File: config.mk
export PLATFORM = ihp-sg13g2
export DESIGN_NAME = bcd_tick_counter
export DESIGN_NICKNAME = d
export VERILOG_FILES = /design/src/rtl/bcd_tick_counter.sv
export SDC_FILE = /design/constraint.sdc
export NUM_CORES = 1
export LEC_CHECK = 0
export ABC_CLOCK_PERIOD_IN_PS = 900
export BUFFER_PORTS_ARGS = -buffer_cell sg13g2_buf_2
export CAP_MARGIN = 20
export CORE_MARGIN = 25
export CORE_UTILIZATION = 45
export CTS_BUF_LIST = sg13g2_buf_8 sg13g2_buf_16
export DETAILED_ROUTE_END_ITERATION = 8
export GPL_ROUTABILITY_DRIVEN = 0
export GPL_TIMING_DRIVEN = 1
export PLACE_DENSITY = 0.74
export SETUP_SLACK_MARGIN = 0.02
export SYNTH_ARGS = -nofsm -noshare
export SYNTH_HDL_FRONTEND = slang
export SYNTH_SLANG_ARGS = --single-unit
File: constraint.sdc
create_clock -name clk -period 0.9 [get_ports clk]
set_input_delay 0.225 -clock clk [delete_from_list [all_inputs] [get_ports clk]]
set_output_delay 0.225 -clock clk [all_outputs]
set_load 0.02 [all_outputs]
File: src/rtl/bcd_tick_counter.sv
// Two-digit packed-BCD up/down counter clocked on the falling edge of clk.
// Counts one step per tick, wraps at MAX_BCD, and supports a validated load.
module bcd_tick_counter #(
  parameter logic [7:0] MAX_BCD = 8'h99
) (
  input  logic       clk,
  input  logic       clear,
  input  logic       tick,
  input  logic       up_dn,
  input  logic       load,
  input  logic [7:0] load_val,
  output logic [3:0] ones,
  output logic [3:0] tens,
  output logic       carry,
  output logic       borrow,
  output logic       load_err,
  output logic       zero
);

  logic [3:0] ones_q, ones_d;
  logic [3:0] tens_q, tens_d;
  logic       carry_q, carry_d;
  logic       borrow_q, borrow_d;
  logic       load_err_q, load_err_d;

  logic       load_ok;
  logic       at_max;
  logic       at_zero;

  // For well-formed BCD the binary order of the packed byte equals the numeric order.
  assign load_ok = (load_val[7:4] <= 4'd9) && (load_val[3:0] <= 4'd9) &&
                   (load_val <= MAX_BCD);
  assign at_max  = ({tens_q, ones_q} == MAX_BCD);
  assign at_zero = ({tens_q, ones_q} == 8'h00);

  always_comb begin
    ones_d     = ones_q;
    tens_d     = tens_q;
    carry_d    = 1'b0;
    borrow_d   = 1'b0;
    load_err_d = 1'b0;
    if (load) begin
      if (load_ok) begin
        {tens_d, ones_d} = load_val;
      end else begin
        {tens_d, ones_d} = 8'h00;
        load_err_d       = 1'b1;
      end
    end else if (tick) begin
      if (up_dn) begin
        if (at_max) begin
          {tens_d, ones_d} = 8'h00;
          carry_d          = 1'b1;
        end else if (ones_q == 4'd9) begin
          ones_d = 4'd0;
          tens_d = tens_q + 4'd1;
        end else begin
          ones_d = ones_q + 4'd1;
        end
      end else begin
        if (at_zero) begin
          {tens_d, ones_d} = MAX_BCD;
          borrow_d         = 1'b1;
        end else if (ones_q == 4'd0) begin
          ones_d = 4'd9;
          tens_d = tens_q - 4'd1;
        end else begin
          ones_d = ones_q - 4'd1;
        end
      end
    end
  end

  always_ff @(negedge clk or negedge clear) begin
    if (!clear) begin
      ones_q     <= 4'd0;
      tens_q     <= 4'd0;
      carry_q    <= 1'b0;
      borrow_q   <= 1'b0;
      load_err_q <= 1'b0;
    end else begin
      ones_q     <= ones_d;
      tens_q     <= tens_d;
      carry_q    <= carry_d;
      borrow_q   <= borrow_d;
      load_err_q <= load_err_d;
    end
  end

  assign ones     = ones_q;
  assign tens     = tens_q;
  assign carry    = carry_q;
  assign borrow   = borrow_q;
  assign load_err = load_err_q;
  assign zero     = at_zero;

endmodule

* Word-level counts from Yosys, hierarchy flattened
Index checks and enable logic that the tools add are counted.
Operators by class: reductions and logical operators 7, $lt $le $gt $ge 3, add/subtract/negate cells 4, muxes and demuxes 26, eq/ne operators 3
Operators with widths (count):
- two-way mux 4 bit | 16
- two-way mux 1 bit | 10
- adder 4 x 1 -> 4 bit, second input constant | 2
- equality test 8 bit, second input constant | 1
- <= comparator 4 bit, second input constant | 2
- <= comparator 8 bit, second input constant | 1
- zero test 8 bit | 1
- subtractor 4 x 1 -> 4 bit, second input constant | 2
- equality test 4 bit, second input constant | 1
- zero test 4 bit | 1
- inequality test 4 x 1 -> 1 bit, second input constant | 1
- nonzero test 4 bit | 1
- AND reduction 3 bit | 1
- logical AND 1 bit | 2
- nonzero test 2 bit | 1
Storage, ports and cells: logic and storage cells 48, output and inout bits 12, input port bits 13, register bits after elaboration 11

* Logic depth before layout (Yosys ltp)
Gate-level depths: netlist of the first run.
depth after elaboration 6, gate-level depth with buffers 6, depth with buffers taken out 5

==> reports/qor.csv, run 1 <==
metric;value;unit
path_class;flip-flop to output pin;
final_nets;235;
rsz0062_at_grt;true;
drv_fanout;0;
drc;0;
core_area;0.00372;mm2
finish.utilization;0.893;
cts_tree;done;
dp_hpwl;3.36;mm
cp-start-kind;flip-flop;
leakagePower;76.5;nW
dp_slack;-546;ps
p_sw;733;uW
netlist_area;0.00173;mm2
insertion_delay;180;ps
ys_seq_area_frac;0.311;
vias;1441;
dr.pass1.iters;4;
antenna_found_initial;0;
path_clk_slew;40;ps
maxCapViolations;0;
synthesis.nets;134;
tns;-7160;ps
power;2.39;mW
metal2Wirelength;3.32;mm
ant_nets;0;
synth_area_leaders;dfrbpq_1 (31%), buf_8 (9.5%), o21ai_1 (5.2%), a21oi_1 (4.2%), nand2_1 (3.8%);
tightest_slew;166;ps
num_rows;16;
vdd_drop_max;4.49;mV
wl;6.79;mm
p_int;1.65;mW
reg2reg_depth;8;
top_layer;Metal4;
ys_types;34;
power.share.clock;0.229;
hold_ws;436;ps
viasPerCell;6.52;
drtIter0Drc;206;
ys.flop_type;dfrbpq_1;
required;670;ps
slew_viol_final;0;
cts_buffer_depth;2;
areaGrowthSynthToFinish;91.7;%
worstHoldStart;tens[3]$_DFFE_NN0P_;
cts_hold_buffers;0;
critPathMaxFanout;2;
h-tree-depth;1;
hold_path.class;flip-flop to flip-flop;
place.port_buffers;24;
crit_arrival;1290;ps
ys_ff_latch;11;
status;complete, but fails checks;
synth_top_area_frac;0.311;
violations;negative setup slack;
end_kind;output pin;
grt_usage;0.0638;
p_sw_frac;0.307;
grt_max_degree;9;
start_util;0.466;
diodes;0;
fin_skew;9.08;ps
synth_top_area_cell;dfrbpq_1;
wl_metal4;670;um
grt-ovfl-total;0;
reg2reg_slack;-300;ps
metal3WireLength;2.80;mm
die_w;112;um
r2r_end;tens[3]$_DFFE_NN0P_;
worst_slack;-618;ps
tapCellCount;0;
route.detailed.wl_per_inst;30.7;um
drive_above_1_share;0.439;
p_comb_frac;0.445;
whs_path_depth;2;
setup_viol;23;
yosysWarningCount;1;
grt_pass1_vias;1269;
grt_first_pass_wirelength;8.83;mm
cts.sinks;11;
hold_violations;0;
fp.dieH;112;um
synthCells;121;
rr_startpoint;tens[0]$_DFFE_NN0P_;
die-area;0.0125;mm2
root_buffer;buf_8;
holdPathEnd;tens[3]$_DFFE_NN0P_;
relSlewSlack;0.934;
power_density;719;mW/mm2
num_io_pins;25;
cts_buffers;3;
seqPwrFrac;0.326;
syn_avg_cell_area;14.3;um2
area by class of cell:
cell class | instances | area [um2]
multi-input cells | 93 | 1050
inverters | 8 | 68.9
fillers | 91 | 397
flip-flops and latches | 11 | 555
repair buffers | 94 | 1510
clock buffers | 3 | 70.8
clock inverters | 12 | 65.3
state kept, by name, summed over array words and instances, names as in the netlist:
name	flops
borrow	1
carry	1
load_err	1
ones	4
tens	4
timing repair:
item | in CTS | in global routing
gates cloned | 0 | 0
pin swaps | 17 | 13
hold endpoints to repair | 0 | 0
setup endpoints to repair | 23 | 23
gates resized for setup | 66 | 26
setup buffers | 7 | 12
critical path: stages (launching register included):
cell and delay (ps):
dfrbpq_2 200, or3_2 200, nor3_2 130, buf_2 130
power by group through the flow:
stage	registers, mW	logic, mW	clock network, mW
after floorplan	0.832	0.355	0.0569
final	0.778	1.06	0.547
after global routing	0.780	1.11	0.589
after detailed placement	0.769	0.575	0.0569
after global placement	0.769	0.560	0.0569
after CTS	0.773	0.872	0.480
layer usage:
metal,up-vias,GRT usage
Metal2,693,0.177
Metal5,-,0
Metal4,0,0
Metal1,630,-
Metal3,118,0.0890
layout by cell type (no fill, tap or decap), types with 2 or more instances in the layout:
cell,Yosys,layout
inv_8,0,2
nor2b_2,2,4
xnor2_1,3,3
dfrbpq_1,11,2
nor2b_1,4,2
a21oi_1,8,4
nor3_2,2,4
nand3_1,6,6
nand4_1,2,2
a21o_1,2,2
nand2b_1,5,5
nor3_1,4,2
nand2_2,1,4
buf_2,0,19
buf_1,1,39
nand2_1,9,6
nor2_1,7,5
buf_16,0,10
a221oi_1,3,3
a21oi_2,1,5
mux2_1,2,2
and2_1,3,2
o21ai_1,10,10
inv_1,9,18
dfrbpq_2,0,9
buf_8,7,28
mux2_2,2,2
and2_2,1,2
a22oi_1,6,6
nor2_2,1,3
how the worst max path moves through the flow:
stage | from | end | slack [ps] | cells past startpoint
after floorplan | load_val[2] | tens[2]$_DFFE_NN0P_ | -420 | 6
after global placement | up_dn | tens[1]$_DFFE_NN0P_ | -540 | 7
after detailed placement | up_dn | tens[3]$_DFFE_NN0P_ | -550 | 5
after CTS | ones[0]$_DFFE_NN0P_ | zero | -540 | 3
after global routing | ones[1]$_DFFE_NN0P_ | zero | -640 | 3
final | ones[1]$_DFFE_NN0P_ | zero | -620 | 3
cells in the mapped netlist (3+ instances only):
library cell  number
inv_1              9
a22oi_1            6
dfrbpq_1          11
a221oi_1           3
nand3_1            6
nor2_1             7
a21oi_1            8
and2_1             3
nand2b_1           5
xnor2_1            3
nand2_1            9
buf_8              7
nor2b_1            4
nor3_1             4
o21ai_1           10
metrics by stage:
step / cell area, um2 / cells
CTS: 3050 / 210
finish: 3320 / 221
floorplan: 1810 / 121
global placement: 2230 / 189
global route: 3320 / 221
detailed placement: 2230 / 189
kinds of logic (layout without fill, tap and decap cells):
group | count (synthesis) | count (layout) | share of synthesized area
XOR/XNOR | 4 | 4 | 0.0335
AND/OR/NAND/NOR | 55 | 55 | 0.303
AO/OA/AOI/OAI | 30 | 30 | 0.180
multiplexers | 4 | 4 | 0.0440
flip-flops | 11 | 11 | 0.311
buffers and inverters | 17 | 117 | 0.128
No activity file was read; power rests on OpenSTA's default activity.
==> run 2: changes to the inputs <==
--- a/config.mk
+++ b/config.mk
@@ -5,7 +5,7 @@
 export SDC_FILE = /design/constraint.sdc
 export NUM_CORES = 1
 export LEC_CHECK = 0
-export ABC_CLOCK_PERIOD_IN_PS = 900
+export ABC_CLOCK_PERIOD_IN_PS = 1200
 export BUFFER_PORTS_ARGS = -buffer_cell sg13g2_buf_2
 export CAP_MARGIN = 20
 export CORE_MARGIN = 25
==> constraint.sdc (replaced) <==
create_clock -name clk -period 1.2 [get_ports clk]
set_input_delay 0.3 -clock clk [delete_from_list [all_inputs] [get_ports clk]]
set_output_delay 0.3 -clock clk [all_outputs]
set_load 0.02 [all_outputs]
==> run 2 against run 1 <==
Net effect: the flow still finishes with violations (negative setup slack); register-to-register slack improved by 60 ps; combinational power decreased by 22%; sequential power is 26% lower; critical path type unchanged; critical endpoint unchanged; highest routed layer unchanged.
==> reports/qor.csv, run 2 (synthesis results as in run 1) <==
metric;value;unit;change
hold_path.class;flip-flop to flip-flop;;
cts_buffer_depth;2;;unchanged
drv_fanout;0;;unchanged
ant_nets;0;;unchanged
final_common_cell;buf_1;;
grt-ovfl-total;0;;unchanged
cts_buffers;3;;unchanged
viasPerCell;6.50;;-0.35%
cpLargestDelayFamily;simple AND/OR/NAND/NOR gates;;
num_rows;16;;unchanged
design_area;0.00338;mm2;+1.9%
place.port_buffers;24;;unchanged
cp-start-kind;flip-flop;;
cp.buffers_inverters;1;;unchanged
worst_slack;-527;ps;+90.7 ps
power_density;536;mW/mm2;-25%
vias;1462;;+1.5%
wl;7.08;mm;+4.2%
path_class;flip-flop to output pin;;
end_kind;output pin;;
p_sw;560;uW;-24%
dp_slack;-485;ps;+60.5 ps
setup_viol;23;;unchanged
grt_first_pass_wirelength;9.21;mm;+4.3%
critPathSlowestCell;or3_2;;
p_comb_frac;0.458;;+0.013
power.share.clock;0.223;;-0.006
core_area;0.00372;mm2;unchanged
dr.pass1.iters;4;;unchanged
tightest_slew;217;ps;+50.7 ps
status;complete, but fails checks;;
p_int;1.25;mW;-24%
path_clk_slew;40;ps;about the same
tns;-5840;ps;+1320 ps
cts.sinks;11;;unchanged
maxCapViolations;0;;unchanged
critPathMaxFanout;2;;unchanged
cp_cell_sequence;or3_2 -> nor3_2 -> buf_2;;
insertion_delay;190;ps;about the same
root_buffer;buf_8;;
tapCellCount;0;;unchanged
h-tree-depth;1;;unchanged
route.detailed.wl_per_inst;31.4;um;+2.4%
seqPwrFrac;0.319;;-0.007
fp.dieH;112;um;unchanged
final_nets;239;;+1.7%
fin_skew;23.9;ps;+14.8 ps
diodes;0;;unchanged
max_stage_delay;210;ps;about the same
multiInputGateArea;0.00105;mm2;unchanged
required;900;ps;+230 ps
start_util;0.466;;unchanged
drc;0;;unchanged
dp_hpwl;3.42;mm;+1.8%
p_sw_frac;0.309;;+0.00214
num_io_pins;25;;unchanged
drtIter0Drc;210;;+1.9%
slew_viol_final;0;;unchanged
areaGrowthSynthToFinish;95.3;%;
hold_violations;0;;unchanged
grt_pass1_vias;1304;;+2.8%
rsz0062_at_grt;true;;
finish.utilization;0.910;;+0.0166
cts_tree;done;;
seqCellArea;555;um2;unchanged
vdd_drop_max;3.34;mV;-26%
die_w;112;um;unchanged
die-area;0.0125;mm2;unchanged
leakagePower;76.4;nW;about the same
relSlewSlack;0.914;;-0.0202
grt_usage;0.0665;;+0.00273
crit_arrival;1430;ps;+140 ps
fillerInstances;76;;-16%
placed_cell_area;0.00220;mm2;-1.4%
antenna_found_initial;0;;unchanged
violations;negative setup slack;;
drive_above_1_share;0.418;;-0.0211
power;1.81;mW;-24%
mostFrequentLayoutCells;buf_1 (46), buf_8 (26), inv_1 (18);;
grt_max_degree;9;;unchanged
[run 2: cell types whose count changed in the layout (fill, tap and decap cells not counted), moves of 2 or more]
| cell | delta |
|---|---|
| buf_1 | +7 |
| buf_16 | +2 |
| buf_8 | -2 |
| buf_2 | -2 |
[run 2: final timing paths]
path	to	cells after the start	slack (ps)	startpoint
worst max-delay path	zero	3	-530	ones[1]$_DFFE_NN0P_
worst min-delay path	ones[0]$_DFFE_NN0P_	3	500	ones[0]$_DFFE_NN0P_
worst max register to register	tens[3]$_DFFE_NN0P_	10	-240	tens[2]$_DFFE_NN0P_
worst min register to register	ones[0]$_DFFE_NN0P_	3	500	ones[0]$_DFFE_NN0P_
max in group asynchronous	ones[2]$_DFFE_NN0P_	2	190	clear
min in group asynchronous	ones[1]$_DFFE_NN0P_	2	980	clear
[run 2: final cells by class]
cell class,count,area share
Clock inverter,12,0.0193
Multi-Input combinational cell,93,0.309
Sequential cell,11,0.164
Clock buffer,3,0.0209
Inverter,8,0.0204
Timing Repair Buffer,98,0.466
[run 2: timing repair]
action	4_1_cts	5_1_grt
setup buffers	13	16
pin swaps	13	12
setup endpoints to repair	23	23
gates cloned	0	0
hold buffers	0	0
resized for setup	62	34
[run 2: metrics by stage]
stage / instances / hold slack, ps
after floorplan: 121 / 396
after global placement: 187 / 447
after detailed placement: 187 / 457
after CTS: 212 / 466
after global routing: 225 / 534
final: 225 / 501
[run 2: worst reg2reg max path, stage delays in order (launching register included)]
cell and delay [ps]:
dfrbpq_2 200, buf_2 80, buf_8 70, buf_1 70, buf_1 70, buf_1 180
nand2_1 110, mux2_1 160, a22oi_1 60, o21ai_1 140, mux2_1 150
[run 2: power by group through the flow]
| stage | Combinational [mW] | Sequential [mW] | Clock, mW |
|---|---|---|---|
| CTS | 0.640 | 0.576 | 0.361 |
| floorplan | 0.266 | 0.617 | 0.0426 |
| detailed placement | 0.427 | 0.571 | 0.0426 |
| global route | 0.867 | 0.580 | 0.429 |
| finish | 0.829 | 0.578 | 0.404 |
| global placement | 0.418 | 0.569 | 0.0426 |
[run 2: routing by layer]
metal   up-vias  global-route usage  wire (um)
Metal5        -                   0          0
Metal4        0              0.0130       1060
Metal3      130              0.0879       2730
Metal2      694               0.178       3290
Metal1      638                   -          -
==> run 3: changes to the inputs <==
--- a/config.mk
+++ b/config.mk
@@ -8,13 +8,13 @@
 export ABC_CLOCK_PERIOD_IN_PS = 1200
 export BUFFER_PORTS_ARGS = -buffer_cell sg13g2_buf_2
 export CAP_MARGIN = 20
-export CORE_MARGIN = 25
-export CORE_UTILIZATION = 45
+export CORE_AREA = 25 25 88 91
 export CTS_BUF_LIST = sg13g2_buf_8 sg13g2_buf_16
 export DETAILED_ROUTE_END_ITERATION = 8
+export DIE_AREA = 0 0 113 116
 export GPL_ROUTABILITY_DRIVEN = 0
 export GPL_TIMING_DRIVEN = 1
-export PLACE_DENSITY = 0.74
+export PLACE_DENSITY = 0.73
 export SETUP_SLACK_MARGIN = 0.02
 export SYNTH_ARGS = -nofsm -noshare
 export SYNTH_HDL_FRONTEND = slang
==> run 3 against run 2 <==
Net effect: the flow still finishes with violations (negative setup slack); via count is 6.4% lower; register-to-register slack better by 100 ps; routed wire length is 19% lower; flip-flop and latch count stayed put; largest power group unchanged; die area is 4.5% higher; clock skew is 13 ps lower; setup slack better by 45 ps; clock-buffer cell count stayed put; final cell count is 4.9% lower; sequential share of layout area is 1.2 points higher; critical endpoint unchanged; total power is 6.5% lower.
==> reports/qor.csv, run 3 (synthesis results as in run 1) <==
metric;value;unit;change
grt_pass1_vias;1193;;-8.5%
diodes;0;;unchanged
fillerInstances;140;;+84%
grt_util_metal3;0.0745;;-0.0134
relSlewSlack;0.925;;+0.0110
place_inst;186;;-0.53%
final_nets;228;;-4.6%
vdd_drop_max;3.78;mV;+13%
status;complete, but fails checks;;
cp_cell_sequence;or3_2 -> nor3_2 -> buf_2;;
cpLargestDelayFamily;simple AND/OR/NAND/NOR gates;;
cts_hold_buffers;0;;unchanged
hold_ws;507;ps;+5.87 ps
ant_nets;0;;unchanged
end_kind;output pin;;
critPathSlowestCell;dfrbpq_2;;
r2r_end;tens[2]$_DFFE_NN0P_;;
final_common_cell;buf_1;;
power_density;540;mW/mm2;+0.72%
power;1.69;mW;-6.5%
die-area;0.0131;mm2;+4.5%
root_buffer;buf_8;;
antenna_found_initial;0;;unchanged
max_stage_delay;190;ps;-20 ps
rr_startpoint;ones[0]$_DFFE_NN0P_;;
cp-start-kind;flip-flop;;
grt_usage;0.0535;;-0.0130
crit_arrival;1380;ps;-50 ps
insertion_delay;180;ps;about the same
reg2reg_depth;9;;-1
drc;0;;unchanged
areaGrowthSynthToFinish;81.2;%;
grt_max_degree;9;;unchanged
critPathMaxFanout;2;;unchanged
viasPerCell;6.39;;-1.6%
grt_first_pass_wirelength;7.91;mm;-14%
num_rows;17;;+1
path_class;flip-flop to output pin;;
dp_hpwl;3.43;mm;+0.24%
top_usage_layer;Metal2;;
route.detailed.wl_per_inst;26.8;um;-15%
drive_above_1_share;0.402;;-0.0159
cts_buffer_depth;2;;unchanged
fp.dieH;116;um;+3.6%
start_util;0.432;;-0.0341
dr.pass1.iters;4;;unchanged
setup_viol;23;;unchanged
wl;5.74;mm;-19%
tapCellCount;0;;unchanged
place.port_buffers;24;;unchanged
reg2reg_slack;-140;ps;+100 ps
fin_skew;10.9;ps;-13.0 ps
cp.buffers_inverters;1;;unchanged
maxCapViolations;0;;unchanged
drtIter0Drc;166;;-21%
finalNonFillerCells;214;;-4.9%
h-tree-depth;1;;unchanged
use_metal2;0.146;;-0.0323
rsz0062_at_grt;true;;
required;900;ps;about the same
vias;1368;;-6.4%
cts.sinks;11;;unchanged
core_area;0.00401;mm2;+7.9%
slew_viol_final;0;;unchanged
whs_path_depth;3;;unchanged
worstHoldStart;tens[0]$_DFFE_NN0P_;;
holdPathEnd;carry$_DFF_NN0_;;
path_clk_slew;40;ps;about the same
num_io_pins;25;;unchanged
tightest_slew;189;ps;-27.7 ps
grt_util_metal4;0.00105;;-0.0119
mostFrequentLayoutCells;buf_1 (41), buf_8 (23), inv_1 (18);;
grt-ovfl-total;0;;unchanged
violations;negative setup slack;;
leakagePower;98.3;nW;+29%
cts_tree;done;;
hold_violations;0;;unchanged
dp_slack;-477;ps;+8.02 ps
cts_buffers;3;;unchanged
die_w;113;um;+0.87%
worst_slack;-482;ps;+45.3 ps
drv_fanout;0;;unchanged
hold_path.class;flip-flop to flip-flop;;
[run 3: report_power, final]
part | internal, mW | total (mW) | switching [mW]
sequential | 0.559 | 0.581 | 0.0218
combinational | 0.428 | 0.737 | 0.310
clock | 0.216 | 0.375 | 0.159
total | 1.20 | 1.69 | 0.490
[run 3: metrics by stage]
step,utilization,instance area (um2),setup TNS (ps)
after floorplan,-,1810,-2570
after global placement,0.549,2200,-5200
after detailed placement,0.549,2200,-5520
after CTS,0.714,2860,-4610
after global routing,0.782,3140,-5440
final,0.782,3140,-4780
[run 3: per-layer routing]
layer	vias up	wire, um
Metal1	620	-
Metal2	636	2830
Metal3	112	2240
Metal4	0	661
Metal5	-	0
[run 3: worst max path at each step]
stage	start	to	slack (ps)	depth (start not counted)
floorplan	load_val[2]	tens[2]$_DFFE_NN0P_	-340	6
global placement	load_val[2]	tens[2]$_DFFE_NN0P_	-440	6
detailed placement	up_dn	tens[2]$_DFFE_NN0P_	-480	7
CTS	ones[0]$_DFFE_NN0P_	zero	-450	3
global route	ones[1]$_DFFE_NN0P_	zero	-520	3
finish	ones[1]$_DFFE_NN0P_	zero	-480	3
[run 3: worst reg2reg max path, stage by stage (launching register included)]
cell and delay [ps]:
dfrbpq_2 180, buf_2 70, buf_8 70, buf_1 120, buf_2 150, and2_2 130, mux2_2 130, nand4_1 140
a221oi_1 140, a221oi_1 70
[run 3: final cells by class]
cell class | count | area (um2) | share of cell area
inverters | 8 | 68.9 | 0.0220
clock inverters | 12 | 65.3 | 0.0208
repair buffers | 87 | 1330 | 0.425
multi-input cells | 93 | 1050 | 0.334
clock buffers | 3 | 70.8 | 0.0226
flip-flops and latches | 11 | 553 | 0.176
[run 3: what timing repair did]
| item | CTS | global route |
|---|---|---|
| gates resized for setup | 53 | 29 |
| cloned | 0 | 0 |
| pin swaps | 14 | 11 |
| endpoints found under the hold margin | 0 | 0 |
| setup endpoints to repair | 23 | 23 |
| setup buffers | 7 | 11 |
